===== src/rtl/sram_wb_bridge_pkg.sv =====
// Shared types and constants for the Wishbone-to-SRAM bridge.
// Holds the FSM state enum, the word-width derivation and the byte-offset width.
package sram_bridge_pkg;

    // Low address bits that select a byte within a word; the SRAM is word-addressed.
    localparam int BYTE_OFFSET_W = 2;

    typedef enum logic [1:0] {
        IDLE = 2'd0,
        READ = 2'd1,
        ACK  = 2'd2
    } state_t;

    function automatic int word_size(input int byte_count);
        return 8 * byte_count;
    endfunction

endpackage


===== src/rtl/sram_wb_bridge_if.sv =====
// Wishbone classic bus bundle between a bus master and the sram_wb_bridge slave.
// Carries the cycle/strobe request, the write payload, and the ack/read-data/busy response.
interface sram_wb_bridge_if
    import sram_bridge_pkg::*;
#(
    parameter int BYTE_COUNT   = 4,
    parameter int ADDRESS_SIZE = 9
);
    localparam int WORD_SIZE = word_size(BYTE_COUNT);

    // Handshake: a transfer is offered while wbCyc & wbStb are high and is taken on
    // the first edge the slave is idle; the slave then raises wbAck for exactly one
    // cycle (only while wbCyc is still high), and wbBusy marks every non-idle cycle.
    logic                                  wbCyc;
    logic                                  wbStb;
    logic                                  wbWe;
    logic [BYTE_COUNT-1:0]                 wbSel;
    logic [ADDRESS_SIZE+BYTE_OFFSET_W-1:0] wbAddress;
    logic [WORD_SIZE-1:0]                  wbDataWrite;
    logic                                  wbAck;
    logic [WORD_SIZE-1:0]                  wbDataRead;
    logic                                  wbBusy;

    modport master (
        output wbCyc, wbStb, wbWe, wbSel, wbAddress, wbDataWrite,
        input  wbAck, wbDataRead, wbBusy
    );

    modport slave (
        input  wbCyc, wbStb, wbWe, wbSel, wbAddress, wbDataWrite,
        output wbAck, wbDataRead, wbBusy
    );

endinterface


===== src/rtl/sram_wb_bridge.sv =====
// Wishbone classic slave driving the primary RW port of a one-cycle-latency SRAM.
// Define SRAM_READ_REG_EN to register SRAM read data for one extra cycle before the ack.
module sram_wb_bridge
    import sram_bridge_pkg::*;
#(
    parameter  int BYTE_COUNT   = 4,
    parameter  int ADDRESS_SIZE = 9,
    localparam int WORD_SIZE    = word_size(BYTE_COUNT)
) (
    input  logic                    clk,
    input  logic                    rst,
    sram_wb_bridge_if.slave         wb,
    output logic                    sramSelect,
    output logic                    sramWriteEnable,
    output logic [BYTE_COUNT-1:0]   sramWriteMask,
    output logic [ADDRESS_SIZE-1:0] sramAddress,
    output logic [WORD_SIZE-1:0]    sramDataWrite,
    input  logic [WORD_SIZE-1:0]    sramDataRead,
    output state_t                  debug_state
);

    state_t               state;
    logic                 last_read;
    logic                 request;
    logic [WORD_SIZE-1:0] read_source;
    logic                 unused_addr_bits;

    // Reset gates the request so the SRAM is never selected while rst is high.
    assign request = wb.wbCyc & wb.wbStb & (state == IDLE) & ~rst;

    assign sramSelect       = request;
    assign sramWriteEnable  = request & wb.wbWe;
    assign sramWriteMask    = wb.wbWe ? wb.wbSel : '0;
    assign sramAddress      = wb.wbAddress[ADDRESS_SIZE+BYTE_OFFSET_W-1:BYTE_OFFSET_W];
    assign sramDataWrite    = wb.wbDataWrite;
    assign unused_addr_bits = ^wb.wbAddress[BYTE_OFFSET_W-1:0];

    assign wb.wbAck     = (state == ACK) & wb.wbCyc & ~rst;
    assign wb.wbBusy    = (state != IDLE) & ~rst;
    assign wb.wbDataRead = (last_read & ~rst) ? read_source : '0;
    assign debug_state  = state;

`ifdef SRAM_READ_REG_EN
    logic [WORD_SIZE-1:0] read_data;
    assign read_source = read_data;
`else
    assign read_source = sramDataRead;
`endif

    always_ff @(posedge clk) begin
        if (rst) begin
            state     <= IDLE;
            last_read <= 1'b0;
`ifdef SRAM_READ_REG_EN
            read_data <= '0;
`endif
        end else begin
            case (state)
                IDLE: begin
                    if (request) begin
                        last_read <= ~wb.wbWe;
`ifdef SRAM_READ_REG_EN
                        state     <= wb.wbWe ? ACK : READ;
`else
                        state     <= ACK;
`endif
                    end
                end
`ifdef SRAM_READ_REG_EN
                // SRAM output is valid here; capture it whether or not wbCyc is still high.
                READ: begin
                    read_data <= sramDataRead;
                    state     <= ACK;
                end
`endif
                ACK:     state <= IDLE;
                default: state <= IDLE;
            endcase
        end
    end

endmodule

===== src/flat_wrapper.sv =====
// flat-port wrapper written by rule: the top's interface ports become plain ports
module sram_wb_bridge_flat import sram_bridge_pkg::*;
#(
    parameter  int BYTE_COUNT   = 4,
    parameter  int ADDRESS_SIZE = 9,
    localparam int WORD_SIZE    = word_size(BYTE_COUNT)
)
  (clk, rst, sramSelect, sramWriteEnable, sramWriteMask, sramAddress, sramDataWrite, sramDataRead, debug_state, wb_wbCyc, wb_wbStb, wb_wbWe, wb_wbSel, wb_wbAddress, wb_wbDataWrite, wb_wbAck, wb_wbDataRead, wb_wbBusy);
  sram_wb_bridge_if #(.BYTE_COUNT(BYTE_COUNT), .ADDRESS_SIZE(ADDRESS_SIZE)) wb_i ();
  input  logic clk;
  input  logic rst;
  output logic sramSelect;
  output logic sramWriteEnable;
  output logic [BYTE_COUNT-1:0] sramWriteMask;
  output logic [ADDRESS_SIZE-1:0] sramAddress;
  output logic [WORD_SIZE-1:0] sramDataWrite;
  input  logic [WORD_SIZE-1:0] sramDataRead;
  output state_t debug_state;
  input wire logic [$bits(wb_i.wbCyc)-1:0] wb_wbCyc;
  input wire logic [$bits(wb_i.wbStb)-1:0] wb_wbStb;
  input wire logic [$bits(wb_i.wbWe)-1:0] wb_wbWe;
  input wire logic [$bits(wb_i.wbSel)-1:0] wb_wbSel;
  input wire logic [$bits(wb_i.wbAddress)-1:0] wb_wbAddress;
  input wire logic [$bits(wb_i.wbDataWrite)-1:0] wb_wbDataWrite;
  output wire logic [$bits(wb_i.wbAck)-1:0] wb_wbAck;
  output wire logic [$bits(wb_i.wbDataRead)-1:0] wb_wbDataRead;
  output wire logic [$bits(wb_i.wbBusy)-1:0] wb_wbBusy;
  assign wb_i.wbCyc = wb_wbCyc;
  assign wb_i.wbStb = wb_wbStb;
  assign wb_i.wbWe = wb_wbWe;
  assign wb_i.wbSel = wb_wbSel;
  assign wb_i.wbAddress = wb_wbAddress;
  assign wb_i.wbDataWrite = wb_wbDataWrite;
  assign wb_wbAck = wb_i.wbAck;
  assign wb_wbDataRead = wb_i.wbDataRead;
  assign wb_wbBusy = wb_i.wbBusy;
  sram_wb_bridge #(.BYTE_COUNT(BYTE_COUNT), .ADDRESS_SIZE(ADDRESS_SIZE)) u_core (.clk(clk), .rst(rst), .wb(wb_i), .sramSelect(sramSelect), .sramWriteEnable(sramWriteEnable), .sramWriteMask(sramWriteMask), .sramAddress(sramAddress), .sramDataWrite(sramDataWrite), .sramDataRead(sramDataRead), .debug_state(debug_state));
endmodule

===== config.mk =====
export PLATFORM = ihp-sg13g2
export DESIGN_NAME = sram_wb_bridge_flat
export DESIGN_NICKNAME = d
export VERILOG_FILES = /design/src/rtl/sram_wb_bridge_pkg.sv /design/src/rtl/sram_wb_bridge_if.sv /design/src/rtl/sram_wb_bridge.sv /design/src/flat_wrapper.sv
export SDC_FILE = /design/constraint.sdc
export NUM_CORES = 1
export LEC_CHECK = 0
export BUFFER_PORTS_ARGS = -buffer_cell sg13g2_buf_2
export CAP_MARGIN = 0
export CORE_AREA = 35 35 98 101
export DETAILED_ROUTE_END_ITERATION = 12
export DIE_AREA = 0 0 133 136
export GPL_ROUTABILITY_DRIVEN = 1
export PLACE_DENSITY = 0.85
export SYNTH_ARGS = -nofsm -noshare
export SYNTH_HDL_FRONTEND = slang
export SYNTH_SLANG_ARGS = --single-unit

===== constraint.sdc =====
create_clock -name clk -period 1.7 [get_ports clk]
set_input_delay 0.17 -clock clk [delete_from_list [all_inputs] [get_ports clk]]
set_output_delay 0.17 -clock clk [all_outputs]
set_load 0.01 [all_outputs]

==> run metrics, run 1 <==
most common cell in the synthesized netlist buf_1; Die Width 133 um; Area Overhead vs Synth 49.60%; largest family of logic cells by synthesized area simple AND/OR/NAND/NOR gates; hold violation count in the final report 0; actual slew at the worst max-slew pin 0.1379 ns; Num CTS Buffers 3; critical path fanouts, max 8; vias in the first global route 612; setup ws final 0.5271 ns; peak supply drop 0.0005110 V; CTS max path bufs 2; nature of the critical path endpoint output port; share of layout cells above drive strength 1 60.56%; Starting Density 23.85%; # clock sinks 2; DRT Pass-1 Iters 4; first-pass GRT wire length 5608 um; CTS resizes 0; post-synthesis mux area share 2.200%; CTS H-Tree Depth 1; Synth area leader and2_1; post-synthesis xor/xnor area fraction 0%; #FFs+latches synth 2; WL per Instance 33.14 um; post-synthesis compound-gate area fraction 0%; post-CTS setup buffer count 0; Max Cap Viol 0; Vias 594; RSZ-0062 raised after global routing no; fin area 1357 um^2; leakage 160.4 nW; final worst path period share 68.99%; Pwr Density 139.3 nW/um^2; arrival time worst endpoint 1.00 ns; # diodes 0; post-DR vias/cell 4.183; Min-Delay Path Class input pin to flip-flop; post-route ant nets 0; RePlAce Congestion 0.5825; Max Clk Rate 0.8526 GHz; initial antenna violation count 0; most used cell, CP buf_1; IO Count 167; fin crit period 1.173 ns; post-synthesis sequential area ratio 10.80%; root buf cell buf_2; number of fill cells 267; max incr delay on CP 0.17 ns; status finished, final reports clean; Final Skew 0.0005476 ns; Synth area leaders and2_1 36%, buf_1 34%, dfrbpq_1 11%; Tap Cells 0; Tot Pwr 189.0 uW; Slew HR 94.50%; drt drc 0; Syn Area/Cell 9.257 um^2; die height 136 um; Req. time, crit path 1.53 ns; Cell Chain, Critical Path nor2b_2, buf_1, buf_1, and2_1, buf_2; CTS tree done; top post-synthesis cells by count 42 x buf_1, 36 x and2_1, 5 x nor2_1; crit path kind flip-flop to output port; core area 3803 um^2; mapped cell area 907.2 um^2; count of final setup violators 0; area share of and/or/nand/nor cells after synthesis 45.80%; pre-CTS WS 0.5825 ns; initial DRC count 27; max-fanout violation count 0; largest net degree at the start of global routing 9; Die ar. 18090 um^2; synth warn 1; Worst setup SP type flip-flop; Final Net Count 228; Hold Buf Count CTS 0; placed cell area 1330 um^2; max-slew violation count 0; footprint of the multi-input gates 435.5 um^2; number of buffers added on ports 81; clk slew on worst S/H paths 0.02 ns; DRT Wirelength 4706 um; final global-route overflow total 0; Global Route Usage Sum 3.221%; Yosys top cell area share 36.00%; post-route core utilization 35.69%; Main synth FF type dfrbpq_1; Post-Synthesis Cells 98; register area 97.98 um^2; FP Rows 16; Worst-Skew Late Latency 0.13 ns; CP max-delay cell nor2b_2; post-synth cell types 13; final setup TNS 0 ns; hpwl dp 4444 um
-- report_power, final --
| part | internal [mW] | total [mW] | switching, mW |
|---|---|---|---|
| sequential | 0.0663 | 0.0669 | 0.000585 |
| combinational | 0.0433 | 0.0717 | 0.0283 |
| clock | 0.0342 | 0.0505 | 0.0162 |
| total | 0.144 | 0.189 | 0.0451 |
-- worst paths after layout --
check	from	cells past startpoint	end	slack [ns]
hold reg to reg	u_core.debug_state[1]	2	u_core.debug_state[1]	0.37
setup / recovery	u_core.last_read	5	wb_wbDataRead[5]	0.53
setup reg to reg	u_core.debug_state[1]	2	u_core.last_read	1.12
hold / removal	wb_wbStb	3	u_core.debug_state[1]	0.23
-- registers in the layout (all words and copies together) (netlist names) --
signal / cells
u_core.debug_state: 1
u_core.last_read: 1
-- logic make-up (layout without fill, tap and decap cells) --
family / count (synthesis) / count (layout)
AND/OR/NAND/NOR: 46 / 46
buffers and inverters: 47 / 90
multiplexers: 1 / 1
flip-flops: 2 / 2
other: 2 / 3
-- cell usage in the layout (no fill, tap or decap), drive strengths merged --
cell type	instances
nor2	5
tiehi	2
nor3	1
tielo	1
dfrbpq	2
nand3b	1
mux2	1
nor2b	1
inv	2
buf	88
and2	36
nand2b	2
-- per-stage QoR --
stage                     hold slack [ns]  std cells
after global routing               0.2305        142
after CTS                          0.2260        142
after detailed placement           0.3400        139
after floorplan                    0.2802         99
after global placement             0.3400        139
final                              0.2306        142
-- layout make-up --
cell class,instances,area share (%)
inverter,2,0.8021
sequential,2,7.219
clock buffer,3,2.005
multi-input combinational,47,32.09
tie,3,1.604
timing repair buffer,85,56.28
-- critical path: cells and delay by family (launching register included) --
| family | cells | cell delay, ns |
|---|---|---|
| buffers and inverters | 3 | 0.43 |
| DFF | 1 | 0.16 |
| and+or+nand+nor | 2 | 0.28 |
-- per-layer routing --
metal	up-vias	share of wire (%)	wire (um)	track usage, %
Metal5	-	0	0	0
Metal4	0	0.11	5	0.07606
Metal3	6	56	2647	6.703
Metal2	253	44	2053	5.984
Metal1	335	-	-	-
Power figures use the tool's default switching activity.
==> run 2: changes to the inputs <==
- CORE_AREA: 35 35 98 101 -> not set
- CORE_MARGIN: not set -> 35
- CORE_UTILIZATION: not set -> 22
- DIE_AREA: 0 0 133 136 -> not set
- PLACE_DENSITY: 0.85 -> 0.81
- clock period: 1.7 -> 1.2 ns (I/O delays scaled with it)
==> run metrics, run 2 (synthesis results as in run 1) <==
post-route ant nets 0; final global-route overflow total 0; clk slew on worst S/H paths 0.02 ns; critical path fanouts, max 8; DRT Wirelength 4704 um; status finished, final reports clean; Global Route Usage Sum 3.272%; max-slew violation count 0; CTS H-Tree Depth 1; Pwr Density 194.5 nW/um^2; # diodes 0; number of buffers added on ports 81; peak supply drop 0.001303 V; Vias 569; crit path kind flip-flop to output port; post-route core utilization 35.34%; Die Width 134.2 um; actual slew at the worst max-slew pin 0.1252 ns; Worst-Skew Late Latency 0.13 ns; share of layout cells above drive strength 1 60.14%; nature of the critical path endpoint output port; # clock sinks 2; first-pass GRT wire length 5724 um; CTS tree done; Final Skew 0.002228 ns; Tap Cells 0; post-DR vias/cell 3.979; CP max-delay cell dfrbpq_1; leakage 164.8 nW; RePlAce Congestion 0.6073; Max Clk Rate 1.089 GHz; Hold Buf Count CTS 0; DRT Pass-1 Iters 2; largest net degree at the start of global routing 9; vias in the first global route 579; IO Count 167; Slew HR 95.01%; Starting Density 23.50%; initial DRC count 13; Worst setup SP type flip-flop; core area 3861 um^2; CTS resizes 0; Area Overhead vs Synth 50.40%; max incr delay on CP 0.17 ns; drt drc 0; count of final setup violators 0; hpwl dp 4423 um; Req. time, crit path 1.08 ns; max-fanout violation count 0; fin crit period 0.9180 ns; initial antenna violation count 0; RSZ-0062 raised after global routing no; FP Rows 16; final setup TNS 0 ns; setup ws final 0.2820 ns; WL per Instance 32.90 um; Tot Pwr 265.3 uW; Die ar. 18010 um^2; root buf cell buf_2; CTS max path bufs 2; Final Net Count 229; Min-Delay Path Class input pin to flip-flop; hold violation count in the final report 0; post-CTS setup buffer count 0; die height 134.2 um; Num CTS Buffers 3; most frequent cells in the layout 84 x buf_2, 36 x and2_1, 5 x nor2_1, 5 x buf_1; final worst path period share 76.50%; most common cell after layout, fill and taps aside buf_2; arrival time worst endpoint 0.80 ns; WHS 0.1828 ns; pre-CTS WS 0.3801 ns; Cell Chain, Critical Path nor2b_2, buf_1, and2_1, buf_2; Max Cap Viol 0
-- run 2: cell types whose count changed in the layout (fill, tap and decap cells not counted), sizes merged --
cell	previous run	this run
buf	88	89
-- run 2: area by class of cell --
type / instances / area [um^2]
timing repair buffer: 86 / 771.1
fill: 265 / 2497
clock buffer: 3 / 27.22
inverter: 2 / 10.89
sequential: 2 / 97.98
multi-input combinational: 47 / 435.5
tie: 3 / 21.77
-- run 2: metal layers --
layer   up-vias  part of all wire (%)  routed length [um]  GRT usage, %
Metal3        6                    54                2551         6.556
Metal5        -                     0                   0             0
Metal1      337                     -                   -             -
Metal4        0                  0.45                  21        0.1006
Metal2      226                    45                2131         6.385
-- run 2: final timing paths --
check / from / to / slack (ns) / depth (start not counted)
max reg2reg: u_core.last_read / u_core.last_read / 0.52 / 3
min reg2reg: u_core.debug_state[1] / u_core.debug_state[1] / 0.36 / 2
min: wb_wbStb / u_core.debug_state[1] / 0.18 / 3
max: u_core.last_read / wb_wbDataRead[13] / 0.28 / 4
-- run 2: power breakdown --
group          internal (mW)  switching, mW  total (mW)
clock                 0.0483         0.0203      0.0687
sequential            0.0940       0.000811      0.0948
combinational         0.0616         0.0401       0.102
total                  0.204         0.0612       0.265
-- run 2: per-stage QoR --
step / instances / instance area [um^2]
floorplan: 99 / 914.5
global placement: 140 / 1337
detailed placement: 140 / 1337
CTS: 143 / 1364
global route: 143 / 1364
finish: 143 / 1364
-- run 2: critical path, delay by kind of cell (launching register included) --
kind,cells,cell delay [ns]
buffers and inverters,2,0.25
flip-flops,1,0.17
AND/OR/NAND/NOR,2,0.25
==> run 3: changes to the inputs <==
- CORE_UTILIZATION: 22 -> 20
- PLACE_DENSITY: 0.81 -> 0.77
- clock period: 1.2 -> 0.8 ns (I/O delays scaled with it)
==> run metrics, run 3 (synthesis results as in run 1) <==
status finished, violations left; failing checks setup timing; count of final setup violators 32; clk slew on worst S/H paths 0.02 ns; Max Cap Viol 0; max-slew violation count 0; hold violation count in the final report 0; CP max-delay cell dfrbpq_1; final worst path period share 105.5%; Cell Chain, Critical Path nor2b_2, buf_8, buf_2, and2_1, buf_2; # clock sinks 2; Starting Density 21.01%; die height 137.4 um; initial DRC count 21; most used cell, CP buf_2; CP endpoint wb_wbDataRead[3]; final setup TNS -0.9172 ns; Worst setup SP type flip-flop; DRT Wirelength 4823 um; share of layout cells above drive strength 1 64.83%; Tap Cells 0; worst r2r path cells 4; FP Rows 17; number of buffers added on ports 81; number of fill cells 316; max-fanout violation count 0; Worst-Skew Late Latency 0.13 ns; most common cell after layout, fill and taps aside buf_2; largest net degree at the start of global routing 9; initial antenna violation count 0; core area 4318 um^2; IO Count 167; Max Clk Rate 1.184 GHz; CTS tree done; Die Width 137.4 um; WHS 0.1138 ns; RePlAce Congestion 0.5611; Num CTS Buffers 3; post-DR vias/cell 4.103; first-pass GRT wire length 6040 um; most frequent cells in the layout 86 x buf_2, 36 x and2_1, 5 x nor2_1, 5 x buf_8; Final Net Count 231; max incr delay on CP 0.17 ns; WL per Instance 33.26 um; nature of the critical path endpoint output port; post-route core utilization 34.03%; Final Skew 0.001177 ns; Vias 595; leakage 186.6 nW; RSZ-0062 raised after global routing yes; Min-Delay Path Class input pin to flip-flop; Die ar. 18870 um^2; R2R Setup Slk 0.13 ns; pre-CTS WS -0.002723 ns; vias in the first global route 590; actual slew at the worst max-slew pin 0.09208 ns; final global-route overflow total 0; Req. time, crit path 0.72 ns; crit path kind flip-flop to output port; # diodes 0; critical path fanouts, max 6; peak supply drop 0.0006610 V; Global Route Usage Sum 3.216%; worst setup path startpoint u_core.last_read; hpwl dp 4492 um; arrival time worst endpoint 0.76 ns; CTS max path bufs 2; drt drc 0; Area Overhead vs Synth 62.00%; R2R Path Start u_core.last_read; DRT Pass-1 Iters 4; Pwr Density 285.3 nW/um^2; post-route ant nets 0; setup ws final -0.04439 ns; Slew HR 96.33%; reg-to-reg endpoint u_core.last_read; root buf cell buf_2; Tot Pwr 419.3 uW; fin crit period 0.8444 ns; CTS H-Tree Depth 1
==> run 3: cell count changes in the layout (fill, tap and decap cells not counted), sizes merged <==
cell / previous run / this run
buf: 89 / 91
==> run 3: area by class of cell <==
class / instances / area [um^2] / share of cell area, %
multi-input combinational: 47 / 440.9 / 30.00
clock buffer: 3 / 27.22 / 1.852
timing repair buffer: 88 / 870.9 / 59.26
inverter: 2 / 10.89 / 0.7407
sequential: 2 / 97.98 / 6.667
tie: 3 / 21.77 / 1.481
==> run 3: critical path, delay by kind of cell, from the launching register on <==
kind,cells,cell delay (ns)
buf+inv,3,0.27
simple gates,2,0.20
flops,1,0.17
==> run 3: how the worst min path moves through the flow <==
stage                                from  slack [ns]  cells after the start               endpoint
after floorplan                  wb_wbStb        0.19                      2  u_core.debug_state[1]
after global placement    wb_wbAddress[2]        0.16                      0         sramAddress[0]
after detailed placement  wb_wbAddress[2]        0.16                      0         sramAddress[0]
after CTS                        wb_wbStb        0.14                      3  u_core.debug_state[1]
after global routing             wb_wbStb        0.12                      3  u_core.debug_state[1]
final                            wb_wbStb        0.11                      3  u_core.debug_state[1]
==> run 3: repair_timing <==
item	CTS	global route
setup buffers	2	0
pin swaps	10	0
hold endpoints to repair	0	0
hold buffers	0	0
setup endpoints to repair	30	33
gates resized for setup	9	1
==> run 3: layer usage <==
layer / wire length [um] / vias to the layer above / global-route usage [%] / share of wire (%)
Metal1: - / 344 / - / -
Metal5: 0 / - / 0 / 0
Metal2: 2849 / 241 / 8.194 / 59
Metal4: 14 / 0 / 0.1157 / 0.29
Metal3: 1958 / 10 / 4.916 / 41
==> run 3: through the flow <==
stage / std cells / area, um^2
4_1_cts: 145 / 1464
5_1_grt: 145 / 1470
3_3_place_gp: 140 / 1341
3_5_place_dp: 140 / 1341
6_report: 145 / 1470
2_1_floorplan: 99 / 914.5
==> run 3: report_power, final <==
group	switching (mW)	internal [mW]	total, mW
combinational	0.0629	0.105	0.168
sequential	0.00141	0.141	0.142
clock	0.0358	0.0726	0.109
total	0.100	0.319	0.419
